<file path="config.mk">
export PLATFORM = asap7
export DESIGN_NAME = t05_codebook_walker
export DESIGN_NICKNAME = d
export VERILOG_FILES = /design/src/rtl/t05_codebook_walker.sv
export SDC_FILE = /design/constraint.sdc
export NUM_CORES = 1
export LEC_CHECK = 0
export ABC_AREA = 1
export BUFFER_PORTS_ARGS = -buffer_cell BUFx2_ASAP7_75t_R
export CAP_MARGIN = 20
export CORE_ASPECT_RATIO = 0.9
export CORE_UTILIZATION = 35
export CORNER = TC
export DETAILED_ROUTE_END_ITERATION = 8
export PLACE_DENSITY = 0.59
export SLEW_MARGIN = 10
export SYNTH_ARGS = -nofsm -noshare
export SYNTH_HDL_FRONTEND = slang
export SYNTH_SLANG_ARGS = --single-unit
</file>
<file path="constraint.sdc">
# times in ps, capacitances in fF
create_clock -name clk -period 960 [get_ports clk]
set_clock_uncertainty 10 [all_clocks]
set_input_delay 96 -clock clk [delete_from_list [all_inputs] [get_ports clk]]
set_output_delay 96 -clock clk [all_outputs]
set_load 0.5 [all_outputs]
</file>
<file path="src/rtl/t05_codebook_walker.sv">
// Huffman codebook walker: depth-first traversal of an external node store,
// emitting one (symbol, code, length) record per leaf on a valid/ready stream.
module t05_codebook_walker #(
   parameter int IDX_W   = 7,
   parameter int SYM_W   = 8,
   parameter int SUM_W   = 46,
   parameter int MAX_LEN = 32,
   localparam int CHILD_W = 1 + SYM_W,
   localparam int NODE_W  = 2*CHILD_W + SUM_W,
   localparam int LEN_W   = $clog2(MAX_LEN+1)
) (
   input  logic               clk,
   input  logic               rst,
   input  logic               start,
   input  logic [CHILD_W-1:0] root_child,
   input  logic [IDX_W-1:0]   max_index,
   output logic               node_req,
   output logic [IDX_W-1:0]   node_addr,
   input  logic               node_valid,
   input  logic [NODE_W-1:0]  node_rdata,
   output logic               cw_valid,
   input  logic               cw_ready,
   output logic [SYM_W-1:0]   cw_symbol,
   output logic [MAX_LEN-1:0] cw_code,
   output logic [LEN_W-1:0]   cw_len,
   output logic               busy,
   output logic               done,
   output logic               err
);

   localparam int SP_W  = (MAX_LEN > 1) ? $clog2(MAX_LEN) : 1;
   localparam int STK_W = CHILD_W + LEN_W;
   localparam logic [LEN_W:0] LEN_LIM = (LEN_W+1)'(MAX_LEN);

   typedef enum logic [2:0] {
      S_IDLE, S_FETCH, S_WAIT, S_LEFT, S_RIGHT, S_POP, S_EMIT, S_DONE
   } state_t;

   state_t             state_q, state_d, ret_q, ret_d;
   logic [IDX_W-1:0]   max_q, max_d, addr_q, addr_d;
   logic [CHILD_W-1:0] left_q, left_d, right_q, right_d;
   logic [MAX_LEN-1:0] code_q, code_d, cwc_q, cwc_d;
   logic [LEN_W-1:0]   len_q, len_d, cwl_q, cwl_d, sp_q, sp_d;
   logic [SYM_W-1:0]   sym_q, sym_d;
   logic               err_q, err_d;
   logic [STK_W-1:0]   stack_q [MAX_LEN];

   logic [CHILD_W-1:0] ch;
   logic               ch_bit;
   logic [LEN_W:0]     len_inc;
   logic [LEN_W-1:0]   sp_m1;
   logic [STK_W-1:0]   top;
   logic               push;
   logic               unused_sum;

   // LEFT and RIGHT share one datapath: the child under inspection and the code bit it adds
   assign ch         = (state_q == S_LEFT) ? left_q : right_q;
   assign ch_bit     = (state_q == S_RIGHT);
   assign len_inc    = {1'b0, len_q} + (LEN_W+1)'(1);
   assign sp_m1      = sp_q - LEN_W'(1);
   assign top        = stack_q[sp_m1[SP_W-1:0]];
   assign unused_sum = ^node_rdata[SUM_W-1:0];

   always_comb begin
      state_d = state_q;
      ret_d   = ret_q;
      max_d   = max_q;
      addr_d  = addr_q;
      left_d  = left_q;
      right_d = right_q;
      code_d  = code_q;
      len_d   = len_q;
      sp_d    = sp_q;
      sym_d   = sym_q;
      cwc_d   = cwc_q;
      cwl_d   = cwl_q;
      err_d   = err_q;
      push    = 1'b0;
      case (state_q)
         S_IDLE: begin
            if (start) begin
               err_d  = 1'b0;
               code_d = '0;
               len_d  = '0;
               sp_d   = '0;
               max_d  = max_index;
               if (root_child[CHILD_W-1]) begin
                  if (root_child[IDX_W-1:0] > max_index) begin
                     err_d   = 1'b1;
                     state_d = S_DONE;
                  end else begin
                     addr_d  = root_child[IDX_W-1:0];
                     state_d = S_FETCH;
                  end
               end else begin
                  sym_d   = root_child[SYM_W-1:0];
                  cwc_d   = '0;
                  cwl_d   = LEN_W'(1);
                  ret_d   = S_DONE;
                  state_d = S_EMIT;
               end
            end
         end
         S_FETCH: state_d = S_WAIT;
         S_WAIT: begin
            if (node_valid) begin
               left_d  = node_rdata[NODE_W-1 -: CHILD_W];
               right_d = node_rdata[NODE_W-CHILD_W-1 -: CHILD_W];
               state_d = S_LEFT;
            end
         end
         S_LEFT, S_RIGHT: begin
            if ((len_inc > LEN_LIM) || (ch[CHILD_W-1] && (ch[IDX_W-1:0] > max_q))) begin
               err_d   = 1'b1;
               state_d = S_DONE;
            end else if (ch[CHILD_W-1]) begin
               // only a left descent leaves a sibling behind to revisit
               if (!ch_bit) begin
                  push = 1'b1;
                  sp_d = sp_q + LEN_W'(1);
               end
               code_d  = {code_q[MAX_LEN-2:0], ch_bit};
               len_d   = len_inc[LEN_W-1:0];
               addr_d  = ch[IDX_W-1:0];
               state_d = S_FETCH;
            end else begin
               sym_d   = ch[SYM_W-1:0];
               cwc_d   = {code_q[MAX_LEN-2:0], ch_bit};
               cwl_d   = len_inc[LEN_W-1:0];
               ret_d   = ch_bit ? S_POP : S_RIGHT;
               state_d = S_EMIT;
            end
         end
         S_POP: begin
            if (sp_q == '0) begin
               state_d = S_DONE;
            end else begin
               sp_d    = sp_m1;
               code_d  = code_q >> (len_q - top[LEN_W-1:0]);
               len_d   = top[LEN_W-1:0];
               right_d = top[STK_W-1 -: CHILD_W];
               state_d = S_RIGHT;
            end
         end
         S_EMIT: if (cw_ready) state_d = ret_q;
         S_DONE: state_d = S_IDLE;
         default: state_d = S_IDLE;
      endcase
   end

   always_ff @(posedge clk or posedge rst) begin
      if (rst) begin
         state_q <= S_IDLE;
         ret_q   <= S_IDLE;
         max_q   <= '0;
         addr_q  <= '0;
         left_q  <= '0;
         right_q <= '0;
         code_q  <= '0;
         len_q   <= '0;
         sp_q    <= '0;
         sym_q   <= '0;
         cwc_q   <= '0;
         cwl_q   <= '0;
         err_q   <= 1'b0;
      end else begin
         state_q <= state_d;
         ret_q   <= ret_d;
         max_q   <= max_d;
         addr_q  <= addr_d;
         left_q  <= left_d;
         right_q <= right_d;
         code_q  <= code_d;
         len_q   <= len_d;
         sp_q    <= sp_d;
         sym_q   <= sym_d;
         cwc_q   <= cwc_d;
         cwl_q   <= cwl_d;
         err_q   <= err_d;
      end
   end

   // Stack contents need no reset; sp_q alone defines which entries are live
   always_ff @(posedge clk) begin
      if (push) stack_q[sp_q[SP_W-1:0]] <= {right_q, len_q};
   end

   assign node_req  = (state_q == S_FETCH);
   assign node_addr = addr_q;
   assign cw_valid  = (state_q == S_EMIT);
   assign cw_symbol = sym_q;
   assign cw_code   = cwc_q;
   assign cw_len    = cwl_q;
   assign busy      = (state_q != S_IDLE) && (state_q != S_DONE);
   assign done      = (state_q == S_DONE);
   assign err       = err_q;

endmodule

</file>
After elaboration in Yosys (flattened, before gate mapping):

Memories as Yosys holds them, arrays and structs flattened.
Index checks and enable logic that the tools add are counted.

* muxes and demuxes: 66
* shift operators: 1
* reduce and logical (&&, ||, !) cells: 19
* equality and inequality tests: 20
* $lt $le $gt $ge: 3
* add/subtract/negate cells: 4

Operator list (count)
* 2-to-1 mux 32 bit: 8
* case mux 32 bit (3 select lines): 1
* 2-to-1 mux 6 bit: 12
* case mux 32 bit (2 select lines): 1
* case mux 6 bit (3 select lines): 2
* 2-to-1 mux 7 bit: 5
* 2-to-1 mux 3 bit: 11
* 2-to-1 mux 8 bit: 4
* >> shifter 32 x 6 -> 32 bit: 1
* 2-to-1 mux 9 bit: 3
* inequality test 2 bit, second input constant: 11
* case mux 3 bit (7 select lines): 1
* case mux 9 bit (2 select lines): 1
* case mux 8 bit (2 select lines): 1
* greater-than comparator 7 bit: 2
* case mux 7 bit (2 select lines): 1
* equality test 3 bit, second input constant: 4
* case mux 6 bit (2 select lines): 1
* AND reduction 6 bit: 2
* 2-to-1 mux 1 bit: 11
* AND reduction 5 bit: 2
* AND reduction 3 bit: 3
* adder 6 x 1 -> 7 bit, second input constant: 1
* greater-than comparator 7 x 6 -> 1 bit, second input constant: 1
* other kinds (18): 23

* register bits after elaboration: 129
* logic and storage cells: 127
* output and inout bits: 58
* bits in writable memories: 480
* input bits: 85
* memories kept: 1

Memories
* stack_q: words 32, width 15, rd ports 1, clocked after Yosys merged registers in 0, wr ports 1, line 46 `logic [STK_W-1:0] stack_q [MAX_LEN];`

Logic depth before layout (Yosys ltp):

Gate-level depths: netlist of the first run.

* word-level depth: 9
* gate-level depth with buffers: 24

Worst setup path after synthesis of the first run:

OpenSTA, ideal clock, no wires.

* path kind: register -> register
* from: reg sp_q[0]
* to: reg code_q[14]
* data required time: 925.5 ps
* setup slack: 180.1 ps
* stages on the path, launching flop included: 25
* buffers on the path: 8
* arrival: 745.4 ps
* setup time: 24.5 ps
* path through: DFFASRHQNx1 BUFx6f NOR2x1 BUFx2 BUFx2 BUFx2 BUFx2 AOI22x1 AND3x1 OR3x1 AO32x1 BUFx2 FAx1 INVx1 AO21x1 AO21x1 FAx1 XNOR2x2 AND3x1 OR3x1 NOR2x1 BUFx2 BUFx2 NAND3x1 AOI21x1

* cells in the longest elaborated chain, start to end: 6
* elaborated cells between the ends (all ways): 9

RTL lines
* start, declared: line 43 `logic [LEN_W-1:0] len_q, len_d, cwl_q, cwl_d, sp_q, sp_d;`
* start signal, assigned: line 175 `sp_q <= sp_d;`
* subtractor 6 x 1 -> 6 bit: line 60 `assign sp_m1 = sp_q - LEN_W'(1);`
* memory read (32 x 15 bit)
* subtractor 6 bit: line 139 `code_d = code_q >> (len_q - top[LEN_W-1:0]);`
* >> shifter 32 x 6 -> 32 bit: line 139
* 2-to-1 mux 32 bit: line 135 `if (sp_q == '0) begin`
* case mux 32 bit (3 select lines): line 79 `case (state_q)`
* end signal, assigned: line 173 `code_q <= code_d;`
* end, declared: line 42 `logic [MAX_LEN-1:0] code_q, code_d, cwc_q, cwc_d;`

Several ways; a longest one is shown, not always the timed one. The select of a mux whose other input is x is not followed.
A chain may end at the register's enable or synchronous reset.

Final worst setup path of the first run:

* from: reg sp_q[0]
* to: reg code_q[12]

Same word-level chain as after synthesis.

==> impl_metrics.toml, run 1 <==
[outcome]
status = "finished clean"

[synth]
synth_most_common_cell = "DFFHQNx1"
netlist_instances = 3597
synth-seq-cells = 609
synth_area_leader_cell = "DFFHQNx1"
synth_cell_types = 42
yosysSeqAreaShare_pct = 40.3
ys_top_cells_by_area = "DFFHQNx1 30%, DFFASRHQNx1 10%, NAND2x1 8.5%, OA21x2 8.2%, NOR2x1 5.8%"
yosysWarningCount = 1
synth_ff_type = "DFFHQNx1"
synthArstFlopShare_pct = 21.2
synth_area_um2 = 468
synth_area_per_cell_um2 = 0.130
netlist_top_cells_count = "480 x DFFHQNx1, 455 x NAND2x1, 375 x OA21x2"
yosys.area.top_type_share_pct = 29.9

[global_routing]
grt_max_degree = 90
grt.total_usage_pct = 9.34
gr-total-overflow = 0
grt_pass1_wl_mm = 17.3
grt_pass1_vias = 28015

[clocking]
clock_path_buffers = 3
path_clk_slew_ps = 20
numCtsBuffers = 35
cts_hold_buf = 5
ctsResizeCount = 0
cts_sinks = 609
cts_setup_buffers = 0
cts_tree = "done"
clk_latency_ps = 103
cts_root_buf = "BUFx8"
cts_htree_levels = 2

[worst_setup_path]
r2r-end = "code_q[12]"
reg2reg_slack_ps = 80
slowest_stage = "DFFASRHQNx1"
cp-end-kind = "flip-flop"
required_ps = 1039
cp-startpoint = "sp_q[0]"
reg2regPathDepth = 18
cp-endpoint = "code_q[12]"
criticalPathCategory = "reg2reg"
crit_path_cell_trace = "NAND2x2, BUFx10, NOR2x1, NOR2x1, AOI21x1, OAI21x1, AOI21x1, OAI21x1, BUFx3, FAx1, INVx1, FAx1, INVx2, BUFx3, OA21x2, OAI21x1, NAND3x1, AOI21x1"
r2r-start = "sp_q[0]"
critPathArrivalTime_ps = 959
cp-start-kind = "flip-flop"
max_stage_delay_ps = 115
path_max_fanout = 89

[routing]
vias = 32896
ant_nets = 0
vias_per_cell = 8.21
drcViolationCount = 0
drtPass1Iterations = 4
routed_wl_mm = 11.9
wl_per_cell_um = 2.98
drt_iter0_drc = 751

[layout]
drive_gt1_share_pct = 22.2
final_util_pct = 36.9
fillers = 6291
seq_area_um2 = 189
fin_cells = 4005
multi_input_area_um2 = 241
diodes = 0
area_delta_synth_final_pct = 4.90
nets = 3746

[timing]
max_slew_margin_pct = 8.59
hold_viol = 0
drv_slew = 0
finalCriticalPeriod_ps = 880
finalSetupTns_ps = 0
timing.final.crit_share_pct = 91.7
setup_viol = 0
rsz0062_at_grt = "no"
tightest_slew_ps = 293
fmax_ghz = 1.14

[die]
start_util_pct = 35.2
die_area_um2 = 1490
std_cell_rows = 128
die_y_um = 36.7
die_width_um = 40.6
core_area_um2 = 1330
ios = 143

[placed_design]
portBuffers = 96
post-dp-hpwl_mm = 7.61
place.gp.congestion = 0.573
dp_cells = 3936

[worst_hold_path]
hold_path_depth = 2
hold_class = "in2reg"

[job]
maxCapViolCount = 0
==> cell type report <==
class	count	area share, %
clock buffer	45	2.60
clock inverter	18	0.555
inverter	310	2.82
multi-input combinational	2372	49.1
sequential	609	38.5
tap	321	1.91
tie	129	1.15
timing repair buffer	201	3.40
==> worst min path at each step <==
stage              startpoint  slack [ps]         to
2_1_floorplan        ret_q[2]          44   ret_q[2]
3_3_place_gp         ret_q[2]          46   ret_q[2]
3_5_place_dp         ret_q[2]          47   ret_q[2]
4_1_cts        node_rdata[59]        0.07  left_q[4]
5_1_grt        node_rdata[61]        0.04  left_q[6]
6_report       node_rdata[56]           6  left_q[1]
==> per-stage QoR <==
| stage | worst slack, ps | hold WS (ps) | cell area (um2) |
|---|---|---|---|
| CTS | 102 | 0.0737 | 491 |
| floorplan | 180 | 43.9 | 474 |
| global route | 66.0 | 0.0442 | 491 |
| global placement | 102 | 45.9 | 475 |
| detailed placement | 109 | 46.5 | 475 |
| finish | 80.1 | 6.21 | 491 |
==> state kept, by name, summed over array words and instances, names as in the netlist <==
register,count
stack_q,480
code_q,32
cw_code,32
left_q,9
right_q,9
cw_symbol,8
max_q,7
node_addr,7
cw_len,6
len_q,6
sp_q,6
ret_q,3
state_q,3
err,1
==> layout by cell type (no fill, tap or decap), drive strengths merged, types with 74 or more instances in the layout <==
master	n
DFFHQN	480
NAND2	459
OA21	375
INV	324
NOR2	318
AO21	295
BUF	246
OAI21	184
AOI21	164
DFFASRHQN	129
TIEHI	129
OR3	103
AND2	81
AND3	74
==> kinds of logic after synthesis <==
family,synth area share [%]
compound gates,28.4
other cells,0.00934
flops,40.3
buf+inv,8.13
fa+ha+maj,0.131
xor+xnor,0.206
simple gates,22.8
==> per-layer routing <==
metal | vias up | track usage (%) | routed length [um]
M7 | - | 0 | 0
M6 | 0 | 0 | 1
M5 | 2 | 1.21 | 202
M4 | 197 | 1.69 | 967
M3 | 1733 | 18.8 | 5720
M2 | 18958 | 23.7 | 5060
M1 | 12006 | - | -
==> worst max-delay path: cells and delay by family, from the launching register on <==
family	cells	cell delay [ps]
AND/OR/NAND/NOR	4	143
buffers and inverters	5	277
adder cells (fa/ha/maj)	2	115
AO/OA/AOI/OAI	7	155
flip-flops	1	115
Power of run 1 is not shown: default switching activity piles up to over one toggle a cycle in this logic, so the estimate is an artifact.
==> inputs of run 2 (changes only) <==
--- a/config.mk
+++ b/config.mk
@@ -13,6 +13,7 @@
 export CORNER = TC
 export DETAILED_ROUTE_END_ITERATION = 8
 export PLACE_DENSITY = 0.59
+export REMOVE_ABC_BUFFERS = 1
 export SLEW_MARGIN = 10
 export SYNTH_ARGS = -nofsm -noshare
 export SYNTH_HDL_FRONTEND = slang
==> run 2 against run 1 <==
Compared with the run above:
- register-to-register slack gained 63 ps
- count of clock-buffer cells in the layout grew 4
- non-clock buffer count shrank 3
- hold slack gained 2.7 ps
- routed wire length shrank 2.2%
- sequential share of layout area shrank 0.063 points
- critical endpoint is now code_q[6]
- largest cell class unchanged
==> impl_metrics.toml, run 2 (same netlist as run 1, synthesis figures left out) <==
[outcome]
status = "finished clean"

[timing]
setup_viol = 0
rsz0062_at_grt = "no"
finalSetupTns_ps = 0
finalCriticalPeriod_ps = 817
drv_slew = 0
tightest_slew_ps = 247
max_slew_margin_pct = 22.9
fmax_ghz = 1.22
hold_viol = 0
timing.final.crit_share_pct = 85.1

[worst_setup_path]
max_stage_delay_ps = 86
crit_path_cell_trace = "BUFx3, NOR2x1, BUFx6f, NAND2x1, NAND2x1, INVx1, AOI21x1, OAI21x1, AOI21x1, OAI21x1, FAx1, INVx1, AO21x1, AO21x1, FAx1, XNOR2x2, AND3x1, OR3x1, NOR2x1, INVx1, AOI21x1, AOI21x1, AOI21x1"
criticalPathCategory = "reg2reg"
critPathArrivalTime_ps = 883
reg2regPathDepth = 23
cp-start-kind = "flip-flop"
cp.depth = 23
cp_common_cell = "AOI21x1"
critical_path.top_delay_family = "buffers and inverters"
slowest_stage = "DFFASRHQNx1"
cp-end-kind = "flip-flop"
path_max_fanout = 46
cp_num_buf_inv = 5
required_ps = 1026

[layout]
largest_reg_flops = 480
drive_gt1_share_pct = 22.2
diodes = 0
area_delta_synth_final_pct = 5.07
final_cell_mix = "480 x DFFHQNx1, 455 x NAND2x1, 375 x OA21x2"
nets = 3744
fin_cells = 4004
final_common_cell = "DFFHQNx1"
final_util_pct = 37.0

[global_routing]
grt_max_degree = 74
grt_pass1_wl_mm = 17.0
grt_pass1_vias = 28117
grtUsagem4_pct = 1.21
gr-usage-m2_pct = 23.1
grt.total_usage_pct = 9.16
grt_use_m3_pct = 18.8
top_usage_layer = "M2"
gr-total-overflow = 0

[routing]
routed_wl_mm = 11.7
ant_nets = 0
drt_iter0_drc = 552
drtPass1Iterations = 4
vias = 32638
vias_per_cell = 8.15
drcViolationCount = 0
wl_per_cell_um = 2.92

[clocking]
cts_root_buf = "BUFx8"
cts_sinks = 609
clk_latency_ps = 102
cts_hold_buf = 0
cts_htree_levels = 2
clock_path_buffers = 3
path_clk_slew_ps = 17
cts_tree = "done"
ctsResizeCount = 0
numCtsBuffers = 36
cts_setup_buffers = 0

[die]
start_util_pct = 35.2
die_y_um = 36.7
die_width_um = 40.6
ios = 143
core_area_um2 = 1330
die_area_um2 = 1490
std_cell_rows = 128

[placed_design]
post-dp-hpwl_mm = 7.31
portBuffers = 96
dp_cells = 3939
place.gp.congestion = 0.568

[worst_hold_path]
hold_path_depth = 2
hold_class = "in2reg"

[job]
maxCapViolCount = 0
[run 2: changes by cell type in the layout (fill, tap and decap cells not counted), sizes merged]
cell	delta
BUF	+1
CKINVDC	+1
INV	-3
[run 2: path summary, 6_finish.rpt]
kind | start | end | slack [ps]
hold reg to reg | cw_code[23] | cw_code[23] | 45
setup / recovery | sp_q[1] | code_q[6] | 143
setup reg to reg | sp_q[1] | code_q[6] | 143
hold / removal | max_index[1] | max_q[1] | 9
min in group asynchronous | rst | cw_code[0] | 16
max in group asynchronous | rst | code_q[2] | 743
[run 2: cell type report]
cell class              instances  area (um2)
repair buffers                198        16.8
flip-flops and latches        609         189
multi-input cells            2372         241
clock inverters                16        2.70
well taps                     321        9.36
clock buffers                  49        13.5
fillers                      6305         839
inverters                     310        13.9
tie cells                     129        5.64
[run 2: stage by stage]
step                hold slack [ps]  setup WS (ps)  area (um2)
global route                  0.690            117         492
floorplan                      43.9          -1444         449
global placement               46.1            154         475
finish                         8.90            143         492
detailed placement             46.2            152         476
CTS                            1.04            146         492
[run 2: layer usage]
layer  part of all wire [%]  up-vias  routed length, um
M1                        -    12001                  -
M2                       42    18886               4970
M3                       49     1568               5670
M4                      7.3      183                852
M5                      1.7        0                200
M6                        0        0                  0
M7                        0        -                  0
Power of run 2 is left out for the same reason.
==> inputs of run 3 (changes only) <==
--- a/config.mk
+++ b/config.mk
@@ -9,10 +9,10 @@
 export BUFFER_PORTS_ARGS = -buffer_cell BUFx2_ASAP7_75t_R
 export CAP_MARGIN = 20
 export CORE_ASPECT_RATIO = 0.9
-export CORE_UTILIZATION = 35
+export CORE_UTILIZATION = 45
 export CORNER = TC
 export DETAILED_ROUTE_END_ITERATION = 8
-export PLACE_DENSITY = 0.59
+export PLACE_DENSITY = 0.7
 export REMOVE_ABC_BUFFERS = 1
 export SLEW_MARGIN = 10
 export SYNTH_ARGS = -nofsm -noshare
==> run 3 against run 2 <==
Compared with the run above:
- fmax fell by 5.7%
- die area shrank 21%
- design area decreased by 0.58%
- hold slack worse by 0.24 ps
- critical path depth down 3
- sequential share of layout area up 0.23 points
- core utilization grew 10 points
- count of clock-buffer cells in the layout rose by 4
- largest cell class unchanged
==> impl_metrics.toml, run 3 (same netlist as run 1, synthesis figures left out) <==
[placed_design]
dpl_cell_area_um2 = 474
place.gp.congestion = 0.579
portBuffers = 96
post-dp-hpwl_mm = 7.11

[die]
die_area_um2 = 1170
ios = 143
die_width_um = 36.0
die_y_um = 32.6
start_util_pct = 45.2
std_cell_rows = 113
core_area_um2 = 1040

[clocking]
cts_sinks = 609
cts_tree = "done"
path_clk_slew_ps = 17
ctsResizeCount = 0
numCtsBuffers = 35
cts_root_buf = "BUFx8"
cts_htree_levels = 2
clk_latency_ps = 102
clock_path_buffers = 3

[timing]
setup_viol = 0
hold_viol = 0
timing.final.crit_share_pct = 90.2
tightest_slew_ps = 244
rsz0062_at_grt = "no"
drv_slew = 0
fmax_ghz = 1.15
finalCriticalPeriod_ps = 866
max_slew_margin_pct = 23.8

[worst_setup_path]
slowest_stage = "DFFASRHQNx1"
path_max_fanout = 28
critPathArrivalTime_ps = 930
cp-end-kind = "flip-flop"
max_stage_delay_ps = 97
crit_path_cell_trace = "NAND2x2, NOR2x1, XOR2x2, INVx4, BUFx3, OAI21x1, AOI21x1, OAI21x1, FAx1, INVx1, AO21x1, AO21x1, FAx1, XNOR2x2, AND3x1, OR3x1, NOR2x1, BUFx3, AND3x1, OA21x2"
criticalPathCategory = "reg2reg"
required_ps = 1024
cp-start-kind = "flip-flop"

[layout]
fillers = 5141
final_cell_mix = "480 x DFFHQNx1, 455 x NAND2x1, 375 x OA21x2"
area_delta_synth_final_pct = 4.46
drive_gt1_share_pct = 22.0
final_common_cell = "DFFHQNx1"
diodes = 0
largest_reg_flops = 480
fin_area_um2 = 489
nets = 3736

[global_routing]
grt.total_usage_pct = 11.1
grt_pass1_wl_mm = 16.6
grt_pass1_vias = 28550
gr-total-overflow = 0
grt_max_degree = 95

[routing]
routed_wl_mm = 11.1
wl_m4_mm = 1.28
wl_m3_mm = 5.32
vias = 32610
drt_iter0_drc = 816
ant_nets = 0
wl_m2_mm = 4.33
drtPass1Iterations = 4
vias_per_cell = 8.24
wl_per_cell_um = 2.81
drcViolationCount = 0

[job]
maxCapViolCount = 0

[worst_hold_path]
hold_class = "in2reg"

[outcome]
status = "finished clean"
## run 3: per-stage QoR
stage	utilization, %	instances	setup WS [ps]	TNS [ps]	hold WS [ps]
final	47.2	3958	93.6	0	8.66
after CTS	47.2	3957	121	0	1.98
after global routing	47.2	3958	77.8	0	2.20
after global placement	45.7	3888	135	0	46.0
after detailed placement	45.7	3893	130	0	45.3
after floorplan	-	3420	-1444	-105253	43.9
## run 3: timing repair
item	4_1_cts	5_1_grt
hold endpoints to repair	0	3
hold buffers	0	1
setup endpoints to repair	0	0
setup buffers	0	0
## run 3: layer usage
layer	GRT usage, %	part of all wire (%)
M4	2.30	11
M5	1.44	1.7
M7	0	0
M2	28.1	39
M3	22.4	48
M6	0	0
## run 3: final timing paths
| check | start | slack (ps) | endpoint | cells past startpoint |
|---|---|---|---|---|
| setup / recovery | sp_q[1] | 94 | code_q[31] | 20 |
| hold / removal | max_index[1] | 9 | max_q[1] | 2 |
| setup reg to reg | sp_q[1] | 94 | code_q[31] | 20 |
| hold reg to reg | ret_q[2] | 45 | ret_q[2] | 1 |
| max in group asynchronous | rst | 766 | code_q[3] | 4 |
| min in group asynchronous | rst | 19 | cw_symbol[0] | 3 |
## run 3: final cells by class
class,count,area [um2],share of cell area [%]
multi-input combinational,2372,241,49.3
sequential,609,189,38.6
timing repair buffer,191,16.3,3.34
inverter,310,13.9,2.84
clock buffer,53,12.9,2.64
tap,283,8.25,1.69
tie,129,5.64,1.15
clock inverter,11,1.95,0.400
## run 3: critical path, delay by kind of cell, from the launching register on
| kind | cells | cell delay [ps] |
|---|---|---|
| AO/OA/AOI/OAI | 6 | 155 |
| XOR/XNOR | 2 | 107 |
| adder cells (fa/ha/maj) | 2 | 67 |
| buffers and inverters | 4 | 190 |
| flip-flops | 1 | 97 |
| AND/OR/NAND/NOR | 6 | 170 |
Power of run 3 is left out for the same reason.
